--- config.mk ---
export PLATFORM = ihp-sg13g2
export DESIGN_NAME = id_ex_stage_flat
export DESIGN_NICKNAME = d
export VERILOG_FILES = /design/src/rtl/id_ex_stage_if.sv /design/src/rtl/id_ex_stage.sv /design/src/flat_wrapper.sv
export SDC_FILE = /design/constraint.sdc
export NUM_CORES = 1
export LEC_CHECK = 0
export BUFFER_PORTS_ARGS = -buffer_cell sg13g2_buf_4
export CAP_MARGIN = 10
export CORE_UTILIZATION = 40
export DETAILED_ROUTE_END_ITERATION = 12
export PLACE_DENSITY = 0.72
export SLEW_MARGIN = 10
export SYNTH_ARGS = -nofsm -noshare
export SYNTH_HDL_FRONTEND = slang
export SYNTH_SLANG_ARGS = --single-unit
--- constraint.sdc ---
create_clock -name clk -period 3.4 [get_ports clk]
set_input_delay 0.34 -clock clk [delete_from_list [all_inputs] [get_ports clk]]
set_output_delay 0.34 -clock clk [all_outputs]
set_load 0.02 [all_outputs]
--- src/rtl/id_ex_stage_if.sv ---
// id_ex_stage_if: decode-side, forwarding and ALU-side signals of the ID/EX stage
interface id_ex_stage_if #(parameter int DW = 32, parameter int RW = 5);
  logic in_valid, in_ready, flush;
  logic [DW-1:0] rs_data, rt_data, imm;
  logic [RW-1:0] rs_idx, rt_idx, rd_idx;
  logic [1:0] alu_op;
  logic [5:0] funct;
  logic alu_src, reg_dst;
  logic [3:0] ctl_in;
  logic exmem_wr, memwb_wr;
  logic [RW-1:0] exmem_rd, memwb_rd;
  logic [DW-1:0] exmem_data, memwb_data;
  logic out_valid, out_ready, illegal_op;
  logic [3:0] alu_ctl, ctl_out;
  logic [DW-1:0] alu_a, alu_b, store_data;
  logic [RW-1:0] dest_idx;
  modport master (
    output in_valid, flush, rs_data, rt_data, imm, rs_idx, rt_idx, rd_idx, alu_op, funct,
           alu_src, reg_dst, ctl_in, exmem_wr, exmem_rd, exmem_data, memwb_wr, memwb_rd,
           memwb_data, out_ready,
    input  in_ready, out_valid, alu_ctl, alu_a, alu_b, store_data, dest_idx, ctl_out, illegal_op
  );
  modport slave (
    input  in_valid, flush, rs_data, rt_data, imm, rs_idx, rt_idx, rd_idx, alu_op, funct,
           alu_src, reg_dst, ctl_in, exmem_wr, exmem_rd, exmem_data, memwb_wr, memwb_rd,
           memwb_data, out_ready,
    output in_ready, out_valid, alu_ctl, alu_a, alu_b, store_data, dest_idx, ctl_out, illegal_op
  );
endinterface

--- src/rtl/id_ex_stage.sv ---
// id_ex_stage: ID/EX pipeline register with ALU control decode and EX/MEM, MEM/WB forwarding
module id_ex_stage #(parameter int DW = 32, parameter int RW = 5) (
  input logic clk,
  input logic reset,
  id_ex_stage_if.slave bus
);
  logic valid, take, illegal_q, src_q;
  logic [3:0] ctl_q, cout_q, r_ctl, dec_ctl;
  logic [RW-1:0] dest_q, rs_q, rt_q;
  logic [DW-1:0] rs_d, rt_d, imm_q, fwd_a, fwd_b;
  assign take = bus.in_valid && bus.in_ready;
  // R-type funct lookup feeding the ALUOp-level decode; 15 marks an unsupported funct
  always_comb begin
    r_ctl = bus.funct == 6'h20 ? 4'd2 :
            bus.funct == 6'h22 ? 4'd6 :
            bus.funct == 6'h24 ? 4'd0 :
            bus.funct == 6'h25 ? 4'd1 :
            bus.funct == 6'h2A ? 4'd7 :
            bus.funct == 6'h27 ? 4'd12 : 4'd15;
    dec_ctl = bus.alu_op == 2'b00 ? 4'd2 :
              bus.alu_op == 2'b01 ? 4'd6 :
              bus.alu_op == 2'b11 ? 4'd1 : r_ctl;
  end
  // Pipeline register: flush beats capture, capture beats consume, otherwise hold
  always_ff @(posedge clk or posedge reset) begin
    if (reset) begin
      valid <= 1'b0;
      ctl_q <= '0;
      illegal_q <= 1'b0;
      dest_q <= '0;
      cout_q <= '0;
      rs_d <= '0;
      rt_d <= '0;
      imm_q <= '0;
      rs_q <= '0;
      rt_q <= '0;
      src_q <= 1'b0;
    end else if (bus.flush) begin
      valid <= 1'b0;
    end else if (take) begin
      valid <= 1'b1;
      ctl_q <= dec_ctl;
      illegal_q <= bus.alu_op == 2'b10 && r_ctl == 4'd15;
      dest_q <= bus.reg_dst ? bus.rd_idx : bus.rt_idx;
      cout_q <= bus.ctl_in;
      rs_d <= bus.rs_data;
      rt_d <= bus.rt_data;
      imm_q <= bus.imm;
      rs_q <= bus.rs_idx;
      rt_q <= bus.rt_idx;
      src_q <= bus.alu_src;
    end else if (bus.out_ready) begin
      valid <= 1'b0;
    end
  end
  // Forwarding from the held indices, re-evaluated every cycle so a stalled op sees new results
  always_comb begin
    fwd_a = (bus.exmem_wr && bus.exmem_rd == rs_q && rs_q != '0) ? bus.exmem_data :
            (bus.memwb_wr && bus.memwb_rd == rs_q && rs_q != '0) ? bus.memwb_data : rs_d;
    fwd_b = (bus.exmem_wr && bus.exmem_rd == rt_q && rt_q != '0) ? bus.exmem_data :
            (bus.memwb_wr && bus.memwb_rd == rt_q && rt_q != '0) ? bus.memwb_data : rt_d;
  end
  assign bus.in_ready = !valid || bus.out_ready;
  assign bus.out_valid = valid;
  assign bus.alu_ctl = ctl_q;
  assign bus.illegal_op = illegal_q;
  assign bus.dest_idx = dest_q;
  assign bus.ctl_out = cout_q;
  assign bus.alu_a = fwd_a;
  assign bus.alu_b = src_q ? imm_q : fwd_b;
  assign bus.store_data = fwd_b;
endmodule

--- src/flat_wrapper.sv ---
// flat-port wrapper written by rule: the top's interface ports become plain ports
module id_ex_stage_flat 
#(parameter int DW = 32, parameter int RW = 5)
  (clk, reset, bus_in_valid, bus_flush, bus_rs_data, bus_rt_data, bus_imm, bus_rs_idx, bus_rt_idx, bus_rd_idx, bus_alu_op, bus_funct, bus_alu_src, bus_reg_dst, bus_ctl_in, bus_exmem_wr, bus_exmem_rd, bus_exmem_data, bus_memwb_wr, bus_memwb_rd, bus_memwb_data, bus_out_ready, bus_in_ready, bus_out_valid, bus_alu_ctl, bus_alu_a, bus_alu_b, bus_store_data, bus_dest_idx, bus_ctl_out, bus_illegal_op);
  id_ex_stage_if #(.DW(DW), .RW(RW)) bus_i ();
  input logic clk;
  input logic reset;
  input wire logic [$bits(bus_i.in_valid)-1:0] bus_in_valid;
  input wire logic [$bits(bus_i.flush)-1:0] bus_flush;
  input wire logic [$bits(bus_i.rs_data)-1:0] bus_rs_data;
  input wire logic [$bits(bus_i.rt_data)-1:0] bus_rt_data;
  input wire logic [$bits(bus_i.imm)-1:0] bus_imm;
  input wire logic [$bits(bus_i.rs_idx)-1:0] bus_rs_idx;
  input wire logic [$bits(bus_i.rt_idx)-1:0] bus_rt_idx;
  input wire logic [$bits(bus_i.rd_idx)-1:0] bus_rd_idx;
  input wire logic [$bits(bus_i.alu_op)-1:0] bus_alu_op;
  input wire logic [$bits(bus_i.funct)-1:0] bus_funct;
  input wire logic [$bits(bus_i.alu_src)-1:0] bus_alu_src;
  input wire logic [$bits(bus_i.reg_dst)-1:0] bus_reg_dst;
  input wire logic [$bits(bus_i.ctl_in)-1:0] bus_ctl_in;
  input wire logic [$bits(bus_i.exmem_wr)-1:0] bus_exmem_wr;
  input wire logic [$bits(bus_i.exmem_rd)-1:0] bus_exmem_rd;
  input wire logic [$bits(bus_i.exmem_data)-1:0] bus_exmem_data;
  input wire logic [$bits(bus_i.memwb_wr)-1:0] bus_memwb_wr;
  input wire logic [$bits(bus_i.memwb_rd)-1:0] bus_memwb_rd;
  input wire logic [$bits(bus_i.memwb_data)-1:0] bus_memwb_data;
  input wire logic [$bits(bus_i.out_ready)-1:0] bus_out_ready;
  output wire logic [$bits(bus_i.in_ready)-1:0] bus_in_ready;
  output wire logic [$bits(bus_i.out_valid)-1:0] bus_out_valid;
  output wire logic [$bits(bus_i.alu_ctl)-1:0] bus_alu_ctl;
  output wire logic [$bits(bus_i.alu_a)-1:0] bus_alu_a;
  output wire logic [$bits(bus_i.alu_b)-1:0] bus_alu_b;
  output wire logic [$bits(bus_i.store_data)-1:0] bus_store_data;
  output wire logic [$bits(bus_i.dest_idx)-1:0] bus_dest_idx;
  output wire logic [$bits(bus_i.ctl_out)-1:0] bus_ctl_out;
  output wire logic [$bits(bus_i.illegal_op)-1:0] bus_illegal_op;
  assign bus_i.in_valid = bus_in_valid;
  assign bus_i.flush = bus_flush;
  assign bus_i.rs_data = bus_rs_data;
  assign bus_i.rt_data = bus_rt_data;
  assign bus_i.imm = bus_imm;
  assign bus_i.rs_idx = bus_rs_idx;
  assign bus_i.rt_idx = bus_rt_idx;
  assign bus_i.rd_idx = bus_rd_idx;
  assign bus_i.alu_op = bus_alu_op;
  assign bus_i.funct = bus_funct;
  assign bus_i.alu_src = bus_alu_src;
  assign bus_i.reg_dst = bus_reg_dst;
  assign bus_i.ctl_in = bus_ctl_in;
  assign bus_i.exmem_wr = bus_exmem_wr;
  assign bus_i.exmem_rd = bus_exmem_rd;
  assign bus_i.exmem_data = bus_exmem_data;
  assign bus_i.memwb_wr = bus_memwb_wr;
  assign bus_i.memwb_rd = bus_memwb_rd;
  assign bus_i.memwb_data = bus_memwb_data;
  assign bus_i.out_ready = bus_out_ready;
  assign bus_in_ready = bus_i.in_ready;
  assign bus_out_valid = bus_i.out_valid;
  assign bus_alu_ctl = bus_i.alu_ctl;
  assign bus_alu_a = bus_i.alu_a;
  assign bus_alu_b = bus_i.alu_b;
  assign bus_store_data = bus_i.store_data;
  assign bus_dest_idx = bus_i.dest_idx;
  assign bus_ctl_out = bus_i.ctl_out;
  assign bus_illegal_op = bus_i.illegal_op;
  id_ex_stage #(.DW(DW), .RW(RW)) u_core (.clk(clk), .reset(reset), .bus(bus_i));
endmodule
Word-level counts from Yosys, hierarchy flattened
Index checks and enable logic that the tools add are counted.
W data, S select, Z words.
{ "classes": {"eq_ne": 14, "muxes": 18, "bitwise": 1, "n_reduce_logical": 17} }
{ "ops": {"columns": ["operator", "count"], "rows": [
  ["$mux W32", 5],
  ["$eq A6 B6 Y1 const B", 6],
  ["$mux W4", 8],
  ["$eq A5 B5 Y1", 4],
  ["$logic_and A1 B1 Y1", 10],
  ["$reduce_bool A5 Y1", 2],
  ["$mux W5", 1],
  ["$eq A2 B2 Y1 const B", 2],
  ["$eq A4 B4 Y1 const B", 1],
  ["$mux W1", 3],
  ["$reduce_bool A3 Y1", 1],
  ["$eq A2 B1 Y1 const B", 1],
  ["$logic_not A2 Y1", 1],
  ["$mux W2", 1],
  ["$reduce_and A2 Y1", 1],
  ["$logic_not A1 Y1", 1],
  ["$logic_or A1 B1 Y1", 1],
  ["$not A1 Y1", 1]
]} }
{ "totals": {"ff_bits": 122, "input_bits": 206, "out_inout_bits": 112, "elab_cells": 61} }

Depth between registers and ports, before layout
Gate-level depths: netlist of the first run.
{ "logic_depth": {"ltp_word": 10, "mapped_depth": 8} }

Worst setup path after synthesis of the first run
No wires, ideal clock.
{ "synth_path": {"kind": "input to output", "from": "input port bus_memwb_wr", "to": "output port bus_alu_b[0]", "t_arrival_ns": 1.237, "t_required_ns": 3.060, "setup_slack_ns": 1.823, "cell_stages": 7, "path_buffers": 2, "cell_sequence": "buf_2 -> inv_1 -> nor4_1 -> nand2_2 -> buf_4 -> a221oi_1 -> o21ai_1"} }
{ "synth_between": {"elab_chain_len": 5} }
{ "synth_lines": {"columns": ["item", "line_no", "source"], "rows": [
  ["from (decl)", "flat_wrapper.sv:24", "input wire logic [$bits(bus_i.memwb_wr)-1:0] bus_memwb_wr;"],
  ["$logic_and A1 B1 Y1 (2 in a row)", "id_ex_stage.sv:61", "(bus.memwb_wr && bus.memwb_rd == rt_q && rt_q != '0) ? bus.memwb_data : rt_d;"],
  ["$mux W32", "id_ex_stage.sv:61", null],
  ["$mux W32", "id_ex_stage.sv:60", "fwd_b = (bus.exmem_wr && bus.exmem_rd == rt_q && rt_q != '0) ? bus.exmem_data :"],
  ["$mux W32", "id_ex_stage.sv:70", "assign bus.alu_b = src_q ? imm_q : fwd_b;"],
  ["to (decl)", "flat_wrapper.sv:32", "output wire logic [$bits(bus_i.alu_b)-1:0] bus_alu_b;"]
]} }
Every way passes these cells.

Worst setup path in the final report of the first run
{ "layout_path": {"from": "register u_core.rs_q[3]", "to": "output port bus_alu_a[25]"} }
{ "layout_between": {"elab_chain_len": 5, "elab_cells_between_ends": 9, "cone_classes": "2 x eq/ne; 2 x mux; 5 x reduce/logical"} }
{ "layout_lines": {"columns": ["item", "line_no", "source"], "rows": [
  ["from (decl)", "id_ex_stage.sv:9", "logic [RW-1:0] dest_q, rs_q, rt_q;"],
  ["from (signal assigned)", "id_ex_stage.sv:49", "rs_q <= bus.rs_idx;"],
  ["$eq A5 B5 Y1", "id_ex_stage.sv:59", "(bus.memwb_wr && bus.memwb_rd == rs_q && rs_q != '0) ? bus.memwb_data : rs_d;"],
  ["$logic_and A1 B1 Y1 (2 in a row)", "id_ex_stage.sv:59", null],
  ["$mux W32", "id_ex_stage.sv:59", null],
  ["$mux W32 (*)", "id_ex_stage.sv:58", "fwd_a = (bus.exmem_wr && bus.exmem_rd == rs_q && rs_q != '0) ? bus.exmem_data :"],
  ["to (decl)", "flat_wrapper.sv:31", "output wire logic [$bits(bus_i.alu_a)-1:0] bus_alu_a;"]
]} }
Mark *: on every way between the ends. The rest lies on a longest branch, timed or not.

==> qor.yml, run 1 <==
outcome:
  outcome: "finished, violations left"
  violations: "max-fanout violations"
grt:
  grt_start_max_net_pins: 17
  grt.overflow.total: 0
  grt_pass1_vias: 7181
  grtUsageTotal: 0.1083
  antenna_found_initial: 0
  grt_pass1_wl_um: 55190
floorplanning:
  die_x_um: 214.8
  coreArea_mm2: 0.03189
  die_h_um: 214.8
  start_util: 0.4055
  design.die.area_mm2: 0.04614
  rows: 47
  nWellTaps: 0
  io-pin-count: 318
min_path:
  hold_class: "input pin to flop"
  worstHoldPathCells: 2
  min_to: "u_core.bus.out_valid"
  hp-start: "bus_flush"
final_layout:
  nets: 1285
  n_antenna_cell: 0
  fin_area_mm2: 0.01914
  final_common_cell: "buf_4"
  num-fill-cells: 1619
  syn_to_final_growth_pct: 48.01
  drive_above_1_share: 0.3444
  layout_common_cells: "317 x buf_4, 176 x mux2_1, 122 x dfrbpq_1, 87 x buf_1, 68 x o21ai_1"
clocking:
  path_clk_slew_ns: 0.03
  cts-root-buf: "buf_8"
  ctsHoldBuffers: 0
  cts_buffer_depth: 3
  cts_tree: "built"
  cts_resized: 0
  insertion_delay_ns: 0.36
  postCtsSetupBuffers: 0
  cts_sinks: 122
  cts-buffers-inserted: 49
  htree_levels: 5
route:
  drt-vias-per-instance: 6.077
  drtIter0Drc: 284
  vias: 6581
  avgRoutedWirePerCell_um: 35.11
  drt-total-wl_um: 38020
  final_antenna_net_count: 0
  drc: 0
  first_pass_iters: 5
timing:
  fin_skew_ns: 0.002469
  hold_violations: 0
  setup_viol: 0
  worst_pin_slew_ns: 0.8259
  max_freq_mhz: 378.1
  finalCriticalPeriod_ns: 2.645
  slew_viol_final: 0
  hold_slack_ns: 0.1026
  max_slew_margin: 0.6706
  rsz0062_at_grt: "false"
  finalCritPeriodShare: 0.7779
  drv_fanout: 1
  fin_setup_tns_ns: 0
placed_design:
  portBuffers: 317
  dp_hpwl_um: 31320
  placed_cell_area_mm2: 0.01761
  gp_congestion: 0.6064
power_and_ir_drop:
  total_power_mw: 5.522
  p_leak_nw: 983.1
  vdd_drop_max_v: 0.008358
  p_per_area_mw_per_mm2: 288.5
worst_setup_path:
  crit_path_max_fanout: 8
  ff2ff_path_depth: 6
  startpoint_type: "flop"
  required_ns: 3.06
  cp.arrival_ns: 2.30
  r2r_setup_slack_ns: 1.80
  r2r_end: "u_core.imm_q[14]"
  timing.rr.start: "u_core.bus.out_valid"
  crit_start: "u_core.rs_q[3]"
  worstSetupPathType: "flop to output pin"
  critPathCaptureType: "output pin"
logic_synthesis:
  yosysWarnings: 1
  synth_area_mm2: 0.01293
  ys_seq_area_frac: 0.4621
  synth_area_per_cell_um2: 19.10
  syn_nets: 883
  ys_ff_latch: 122
  synth_cell_types: 31
  syn_inst: 677
job:
  cap_violations: 0
synth_stat cells (all sizes together):
| cell type | count | area share |
|---|---|---|
| o21ai | 68 | 0.048 |
| xor2 | 18 | 0.020 |
| nand4 | 2 | 0.0017 |
| nand2 | 40 | 0.023 |
| nand2b | 4 | 0.0028 |
| nor2b | 6 | 0.0042 |
| and2 | 3 | 0.0021 |
| inv | 42 | 0.018 |
| nand3 | 1 | 0.00070 |
| mux2 | 177 | 0.25 |
| nor2 | 9 | 0.0051 |
| or2 | 2 | 0.0014 |
| buf | 55 | 0.045 |
| dfrbpq | 122 | 0.46 |
| xnor2 | 3 | 0.0034 |
| and3 | 31 | 0.030 |
| a21oi | 45 | 0.032 |
| nor3 | 2 | 0.0014 |
| or4 | 2 | 0.0022 |
| a21o | 1 | 0.00098 |
| a221oi | 33 | 0.037 |
| nor4 | 9 | 0.0093 |
| a22oi | 2 | 0.0017 |
flip-flops by register name (all words and copies together), names as in the netlist:
name,cells
u_core.imm_q,32
u_core.rs_d,32
u_core.rt_d,32
u_core.bus.dest_idx,5
u_core.rs_q,5
u_core.rt_q,5
u_core.bus.alu_ctl,4
u_core.bus.ctl_out,4
u_core.bus.illegal_op,1
u_core.bus.out_valid,1
u_core.src_q,1
through the flow:
step	cells	worst slack [ns]	util
finish	1083	0.7553	0.6002
global route	1083	0.6092	0.6002
CTS	1083	0.7280	0.6002
detailed placement	1028	0.9880	0.5520
global placement	1028	1.019	0.5520
floorplan	677	0.7633	-
how the worst max path moves through the flow:
stage / endpoint / slack (ns) / depth (start not counted)
2_1_floorplan: u_core.bus.alu_ctl[0] / 0.76 / 1
3_3_place_gp: bus_alu_a[14] / 1.02 / 7
3_5_place_dp: bus_alu_a[14] / 0.99 / 7
4_1_cts: bus_alu_a[14] / 0.73 / 6
5_1_grt: bus_alu_a[26] / 0.61 / 6
6_report: bus_alu_a[25] / 0.76 / 6
worst max-delay path, cell delays in order, from the launching register on:
cell and delay, ns:
dfrbpq_1 0.22, xor2_1 0.13, nor4_1 0.21, nand4_1 0.72
buf_1 0.35, mux2_1 0.19, buf_4 0.11
cell families after synthesis:
family / share of synthesized area
mux: 0.2485
xor+xnor: 0.02357
buf+inv: 0.06243
simple gates: 0.08404
flops: 0.4621
compound gates: 0.1194
area by class of cell:
type,count,area [um^2],share of cell area
Timing Repair Buffer,406,5251,0.2743
Clock inverter,6,32.66,0.001706
Clock buffer,49,1504,0.07858
Sequential cell,122,5977,0.3122
Inverter,42,228.6,0.01194
Multi-Input combinational cell,458,6149,0.3212
power by group:
| group | switching (mW) | internal (mW) | total, mW |
|---|---|---|---|
| sequential | 0.102 | 2.21 | 2.32 |
| combinational | 0.575 | 0.676 | 1.25 |
| clock | 0.556 | 1.40 | 1.95 |
metal layers:
layer	share of wire	vias to the layer above	GRT usage	wire (um)
Metal1	-	3357	-	-
Metal4	0.021	3	0	801
Metal5	0.00042	-	0	16
Metal2	0.48	3080	0.2447	18220
Metal3	0.50	141	0.1928	18990
Note: power is estimated with default switching activity, not from simulation.
==> inputs of run 2 (changes only) <==
--- a/config.mk
+++ b/config.mk
@@ -5,11 +5,12 @@
 export SDC_FILE = /design/constraint.sdc
 export NUM_CORES = 1
 export LEC_CHECK = 0
+export ABC_AREA = 1
 export BUFFER_PORTS_ARGS = -buffer_cell sg13g2_buf_4
 export CAP_MARGIN = 10
 export CORE_UTILIZATION = 40
 export DETAILED_ROUTE_END_ITERATION = 12
-export PLACE_DENSITY = 0.72
+export PLACE_DENSITY = 0.74
 export SLEW_MARGIN = 10
 export SYNTH_ARGS = -nofsm -noshare
 export SYNTH_HDL_FRONTEND = slang
==> constraint.sdc (replaced) <==
create_clock -name clk -period 2.4 [get_ports clk]
set_input_delay 0.24 -clock clk [delete_from_list [all_inputs] [get_ports clk]]
set_output_delay 0.24 -clock clk [all_outputs]
set_load 0.02 [all_outputs]
==> run 2 against run 1 <==
Against the previous run: the run still ends with max-fanout violations unresolved; flip-flop and latch count unchanged; final cell count increased by 23%; clock power up 43%; count of clock-buffer cells in the layout stayed put; critical path type unchanged; global-route usage down 0.13 points; clock skew grew 0.0015 ns; largest cell class unchanged; sequential share of layout area is 1.1 points lower; critical endpoint is now bus_alu_b[28]; combinational power is 41% higher; area after synthesis increased by 4.6%; sequential power is 39% higher.
==> qor.yml, run 2 <==
final_layout:
  num-fill-cells: 1778  # +9.8%
  multi_input_area_mm2: 0.006555  # +6.6%
  seqCellArea_mm2: 0.005977  # unchanged
  syn_to_final_growth_pct: 46.56
  top_regs: "u_core.imm_q: 32 flops, u_core.rs_d: 32 flops, u_core.rt_d: 32 flops"
  layout_common_cells: "320 x buf_4, 193 x nand2_1, 133 x nand3_1, 122 x dfrbpq_1, 94 x buf_1"
  drive_above_1_share: 0.3178  # -0.02664
  n_antenna_cell: 0  # unchanged
  nets: 1530  # +19%
  final_common_cell: "buf_4"
grt:
  gr-max-usage-layer: "Metal2"
  grtUsageTotal: 0.1070  # -0.001339
  grt_start_max_net_pins: 17  # unchanged
  grtUsagemetal4: 0.002023  # +0.002023
  antenna_found_initial: 0  # unchanged
  grt_pass1_vias: 7962  # +11%
  grt_util_metal3: 0.1899  # -0.002890
  grt.overflow.total: 0  # unchanged
  grt_pass1_wl_um: 57900  # +4.9%
  grt_use_metal2: 0.2406  # -0.004154
logic_synthesis:
  synthFlopType: "dfrbpq_1"
  synth_area_per_cell_um2: 14.82  # -22%
  syn_inst: 913  # +35%
  synth_area_leader_cell: "dfrbpq_1"
  ys_ff_latch: 122  # unchanged
  yosysMostFrequentCell: "nand2_1"
  synth_cell_types: 27  # -13%
  ys_seq_area_frac: 0.4416  # -0.02051
  synth_area_mm2: 0.01353  # +4.6%
  ys_top_cells_by_count: "193 x nand2_1, 133 x nand3_1, 122 x dfrbpq_1"
  syn_nets: 1119  # +27%
  yosysTopAreaCellShare: 0.4416  # -0.02051
  netlist_top_cells_area: "dfrbpq_1 44%, nand2_1 10%, mux2_1 10%"
  yosysWarnings: 1  # unchanged
placed_design:
  portBuffers: 317  # unchanged
  pre_cts_slack_ns: 0.5306  # -0.4575 ns
  dp_hpwl_um: 31850  # +1.7%
  gp_congestion: 0.5897  # -2.8%
clocking:
  path_clk_slew_ns: 0.03  # about the same
  cts_buffer_depth: 3  # unchanged
  postCtsSetupBuffers: 0  # unchanged
  cts_resized: 0  # unchanged
  cts_sinks: 122  # unchanged
  cts_tree: "built"
  htree_levels: 5  # unchanged
  cts-root-buf: "buf_8"
  cts-buffers-inserted: 49  # unchanged
  ctsHoldBuffers: 1  # +1
  insertion_delay_ns: 0.36  # about the same
worst_setup_path:
  worst-path-stages: 10  # +4
  critPathTopFamily: "simple AND/OR/NAND/NOR gates"
  ff2ff_path_depth: 6  # unchanged
  crit_chain: "nor2_1 -> nor2b_2 -> nor3_1 -> nand2_1 -> buf_1 -> buf_1 -> nand3_1 -> nand3_1 -> nand2_1 -> buf_4"
  critPathCaptureType: "output pin"
  crit_path_max_fanout: 8  # unchanged
  cp.arrival_ns: 1.89  # -0.41 ns
  crit_buf_inv: 3  # +1
  startpoint_type: "flop"
  slowest_delay_ns: 0.28  # -0.44 ns
  cp_slowest_cell: "buf_1"
  required_ns: 2.16  # -0.90 ns
  worstSetupPathType: "flop to output pin"
route:
  final_antenna_net_count: 0  # unchanged
  first_pass_iters: 4  # -1
  avgRoutedWirePerCell_um: 29.00  # -17%
  drt-vias-per-instance: 5.575  # -8.3%
  drt-total-wl_um: 38510  # +1.3%
  drc: 0  # unchanged
  vias: 7403  # +12%
  drtIter0Drc: 368  # +30%
timing:
  drv_fanout: 1  # unchanged
  fin_skew_ns: 0.004006  # +0.001537 ns
  slew_viol_final: 0  # unchanged
  max_freq_mhz: 469.3
  finalCritPeriodShare: 0.8879
  fin_setup_tns_ns: 0  # unchanged
  worst_pin_slew_ns: 0.3911  # -0.4348 ns
  hold_violations: 0  # unchanged
  setup_viol: 0  # unchanged
  fin_ws_ns: 0.2690  # -0.4863 ns
  rsz0062_at_grt: "false"
  finalCriticalPeriod_ns: 2.131
  max_slew_margin: 0.8440  # +0.1734
floorplanning:
  rows: 48  # +2.1%
  die_x_um: 218.9  # +1.9%
  coreArea_mm2: 0.03327  # +4.3%
  start_util: 0.4068  # +0.001289
  io-pin-count: 318  # unchanged
  nWellTaps: 0  # unchanged
  design.die.area_mm2: 0.04793  # +3.9%
  die_h_um: 218.9  # +1.9%
power_and_ir_drop:
  vdd_drop_max_v: 0.004773  # -43%
  p_leak_nw: 1016  # +3.4%
  p_per_area_mw_per_mm2: 391.1  # +36%
job:
  cap_violations: 0  # unchanged
outcome:
  outcome: "finished, violations left"
  violations: "max-fanout violations"
min_path:
  hold_class: "input pin to flop"
  worstHoldPathCells: 3  # +1
run 2: cell count changes in the layout (fill, tap and decap cells not counted), moves of 12 or more:
cell	previous run	this run
nor2_1	9	45
mux2_1	176	75
nand2_2	1	33
inv_1	48	60
nand2_1	39	193
nand3_1	1	133
a221oi_1	33	0
nand3b_1	0	34
o21ai_1	68	20
and3_1	31	0
nand2b_1	4	36
xor2_1	18	3
and2_1	3	32
run 2: logic make-up (layout without fill, tap and decap cells):
| family | after synthesis | after routing | synth area share |
|---|---|---|---|
| flops | 122 | 122 | 0.4416 |
| buf+inv | 124 | 539 | 0.07401 |
| compound gates | 65 | 65 | 0.04397 |
| simple gates | 518 | 518 | 0.3302 |
| mux | 75 | 75 | 0.1006 |
| xor+xnor | 9 | 9 | 0.009653 |
run 2: final timing paths:
path	startpoint	to	slack (ns)
worst max-delay path	u_core.rt_q[1]	bus_alu_b[28]	0.27
worst min register to register	u_core.bus.alu_ctl[0]	u_core.bus.alu_ctl[0]	0.29
worst max register to register	u_core.bus.out_valid	u_core.rt_d[21]	1.02
worst min-delay path	bus_rs_data[3]	u_core.rs_d[3]	0.05
min in group asynchronous	reset	u_core.rs_d[18]	0.21
max in group asynchronous	reset	u_core.rt_d[25]	1.50
run 2: per-stage QoR:
stage | util | hold WS, ns | cell area [um^2] | std cells | total power [mW]
after floorplan | - | 0.2696 | 13540 | 913 | 4.126
after global routing | 0.5962 | 0.02739 | 19840 | 1328 | 8.051
after global placement | 0.5495 | 0.2818 | 18280 | 1272 | 4.983
after detailed placement | 0.5495 | 0.2844 | 18280 | 1272 | 4.999
after CTS | 0.5962 | 0.01754 | 19840 | 1328 | 7.792
final | 0.5962 | 0.04952 | 19840 | 1328 | 7.757
run 2: layout make-up:
| type | instances | share of cell area |
|---|---|---|
| Sequential cell | 122 | 0.3013 |
| Timing Repair Buffer | 422 | 0.2726 |
| Multi-Input combinational cell | 667 | 0.3305 |
| Inverter | 62 | 0.01811 |
| Clock buffer | 49 | 0.07583 |
| Clock inverter | 6 | 0.001647 |
run 2: power breakdown:
group | internal (mW) | total [mW] | switching, mW
Clock | 1.98 | 2.78 | 0.798
Combinational | 0.897 | 1.76 | 0.862
Sequential | 3.10 | 3.22 | 0.118
run 2: worst min-delay path, cell delays in order:
cell and delay, ns:
buf_4 0.06, nor2_1 0.05, a21oi_1 0.03
run 2: metal layers:
| layer | wire, um | vias up |
|---|---|---|
| Metal4 | 740 | 0 |
| Metal3 | 19200 | 126 |
| Metal5 | 0 | - |
| Metal2 | 18570 | 3368 |
| Metal1 | - | 3909 |
==> inputs of run 3 (changes only) <==
--- a/config.mk
+++ b/config.mk
@@ -10,7 +10,7 @@
 export CAP_MARGIN = 10
 export CORE_UTILIZATION = 40
 export DETAILED_ROUTE_END_ITERATION = 12
-export PLACE_DENSITY = 0.74
+export PLACE_DENSITY = 0.69
 export SLEW_MARGIN = 10
 export SYNTH_ARGS = -nofsm -noshare
 export SYNTH_HDL_FRONTEND = slang
==> run 3 against run 2 <==
Against the previous run: the run still ends with max-fanout violations unresolved; non-clock buffer count increased by 4; count of clock-buffer cells in the layout stayed put; largest cell class unchanged; sequential power is essentially flat; flip-flop and latch count did not move.
==> qor.yml, run 3 (synthesis results as in run 2) <==
floorplanning:
  die_x_um: 218.9  # unchanged
  coreArea_mm2: 0.03327  # unchanged
  nWellTaps: 0  # unchanged
  die_h_um: 218.9  # unchanged
  start_util: 0.4068  # unchanged
  io-pin-count: 318  # unchanged
  design.die.area_mm2: 0.04793  # unchanged
  rows: 48  # unchanged
grt:
  grt_start_max_net_pins: 17  # unchanged
  grt.overflow.total: 0  # unchanged
  grtUsageTotal: 0.1090  # +0.002019
  antenna_found_initial: 0  # unchanged
  grt_pass1_vias: 8017  # +0.69%
  grt_pass1_wl_um: 58730  # +1.4%
timing:
  fin_skew_ns: 0.003196  # -0.0008099 ns
  hold_violations: 0  # unchanged
  finalCriticalPeriod_ns: 2.166  # +0.03508 ns
  hold_slack_ns: 0.05036  # +0.0008373 ns
  drv_fanout: 1  # unchanged
  slew_viol_final: 0  # unchanged
  finalCritPeriodShare: 0.9025  # +0.01462
  rsz0062_at_grt: "false"
  max_slew_margin: 0.8980  # +0.05393
  fin_setup_tns_ns: 0  # unchanged
  worst_pin_slew_ns: 0.2559  # -0.1352 ns
  max_freq_mhz: 461.7  # -1.6%
  fin_ws_ns: 0.2339  # -0.03508 ns
  setup_viol: 0  # unchanged
worst_setup_path:
  crit_end: "bus_alu_b[18]"
  r2r_end: "u_core.imm_q[19]"
  cp_slowest_cell: "dfrbpq_1"
  crit_buf_inv: 5  # +2
  worstSetupPathType: "flop to output pin"
  slowest_delay_ns: 0.23  # -0.05 ns
  cp_common_cell: "nand2_1"
  timing.rr.start: "u_core.bus.out_valid"
  worst-path-stages: 12  # +2
  crit_start: "u_core.rt_q[2]"
  r2r_setup_slack_ns: 1.01  # about the same
  ff2ff_path_depth: 7  # +1
  critPathTopFamily: "buffers and inverters"
  required_ns: 2.16  # about the same
  crit_chain: "inv_2 -> nand2_1 -> nand3_1 -> nor2_1 -> nand2_1 -> inv_4 -> buf_4 -> buf_1 -> nand2b_1 -> nand3_1 -> nand2_1 -> buf_4"
  cp.arrival_ns: 1.93  # +0.04 ns
  crit_path_max_fanout: 8  # unchanged
  startpoint_type: "flop"
  critPathCaptureType: "output pin"
placed_design:
  portBuffers: 317  # unchanged
  dp_cells: 1276  # +0.31%
  pre_cts_slack_ns: 0.4966  # -0.03397 ns
  gp_congestion: 0.5961  # +1.1%
  dp_hpwl_um: 32950  # +3.4%
power_and_ir_drop:
  p_int_mw: 5.980  # about the same
  clkPwrFrac: 0.356  # -0.002
  p_per_area_mw_per_mm2: 390.2  # -0.23%
  p_leak_nw: 1013  # -0.37%
  switching_power_mw: 1.769  # -0.54%
  pwr-share-comb: 0.228  # about the same
  vdd_drop_max_v: 0.008382  # +76%
  pwr-share-seq: 0.415  # about the same
  swShare: 0.2282  # -0.001063
clocking:
  htree_levels: 5  # unchanged
  cts_resized: 0  # unchanged
  insertion_delay_ns: 0.37  # about the same
  cts-root-buf: "buf_8"
  cts-buffers-inserted: 49  # unchanged
  cts_sinks: 122  # unchanged
  cts_buffer_depth: 3  # unchanged
  path_clk_slew_ns: 0.02  # about the same
  cts_tree: "built"
final_layout:
  nets: 1534  # +0.26%
  multi_input_area_mm2: 0.006555  # unchanged
  layout_common_cells: "318 x buf_4, 193 x nand2_1, 133 x nand3_1, 122 x dfrbpq_1, 100 x buf_1"
  final_cell_count_no_fill: 1332  # +0.30%
  drive_above_1_share: 0.3153  # -0.002456
  seqCellArea_mm2: 0.005977  # unchanged
  num-fill-cells: 1776  # -0.11%
  postLayoutCoreUtil: 0.5971  # +0.0008730
  n_antenna_cell: 0  # unchanged
  top_regs: "u_core.imm_q: 32 flops, u_core.rs_d: 32 flops, u_core.rt_d: 32 flops"
  syn_to_final_growth_pct: 46.78
  final_common_cell: "buf_4"
outcome:
  outcome: "finished, violations left"
  violations: "max-fanout violations"
route:
  avgRoutedWirePerCell_um: 29.39  # +1.3%
  first_pass_iters: 4  # unchanged
  drt-total-wl_um: 39150  # +1.6%
  vias: 7456  # +0.72%
  drt-vias-per-instance: 5.598  # +0.41%
  drc: 0  # unchanged
  drtIter0Drc: 397  # +7.9%
  final_antenna_net_count: 0  # unchanged
job:
  cap_violations: 0  # unchanged
min_path:
  hold_class: "input pin to flop"
==> run 3: cell types whose count changed in the layout (fill, tap and decap cells not counted), sizes merged <==
| cell | change |
|---|---|
| buf | +4 |
==> run 3: per-layer routing <==
layer | global-route usage | vias to the layer above | wire (um)
Metal1 | - | 3919 | -
Metal2 | 0.2487 | 3400 | 19020
Metal4 | 0.002667 | 2 | 868
Metal5 | 0 | - | 0
Metal3 | 0.1903 | 135 | 19250
==> run 3: per-stage QoR <==
stage,total power [mW],instance area (um^2)
after floorplan,4.126,13540
after global placement,4.995,18310
after detailed placement,5.011,18310
after CTS,7.789,19860
after global routing,8.050,19860
final,7.750,19860
==> run 3: area by class of cell <==
type	instances	share of cell area
multi-input cells	667	0.3300
repair buffers	426	0.2737
clock inverters	6	0.001644
inverters	62	0.01809
clock buffers	49	0.07572
flip-flops and latches	122	0.3009
==> run 3: what timing repair did <==
action,4_1_cts,5_1_grt
setup buffers,0,0
endpoints found under the hold margin,1,0
hold buffers,1,0
==> run 3: worst min path at each step <==
stage,cells after the start,to,start,slack [ns]
floorplan,2,u_core.rs_d[0],u_core.rs_d[0],0.27
global placement,2,u_core.rs_d[15],u_core.rs_d[15],0.28
detailed placement,2,u_core.bus.alu_ctl[0],u_core.bus.alu_ctl[0],0.29
CTS,3,u_core.rs_d[13],bus_rs_data[13],0.03
global route,2,u_core.imm_q[31],bus_imm[31],0.03
finish,3,u_core.rs_d[14],bus_rs_data[14],0.05
==> run 3: power by group through the flow <==
stage                     Combinational, mW  Clock [mW]  Sequential [mW]
after floorplan                       0.898           0             3.23
after global placement                 1.76           0             3.23
after detailed placement               1.77           0             3.24
after CTS                              1.78        2.78             3.22
after global routing                   1.92        2.89             3.24
final                                  1.77        2.76             3.22
==> run 3: worst min-delay path: stages <==
cell,delay (ns)
buf_4,0.06
nor2_1,0.05
a21oi_1,0.03
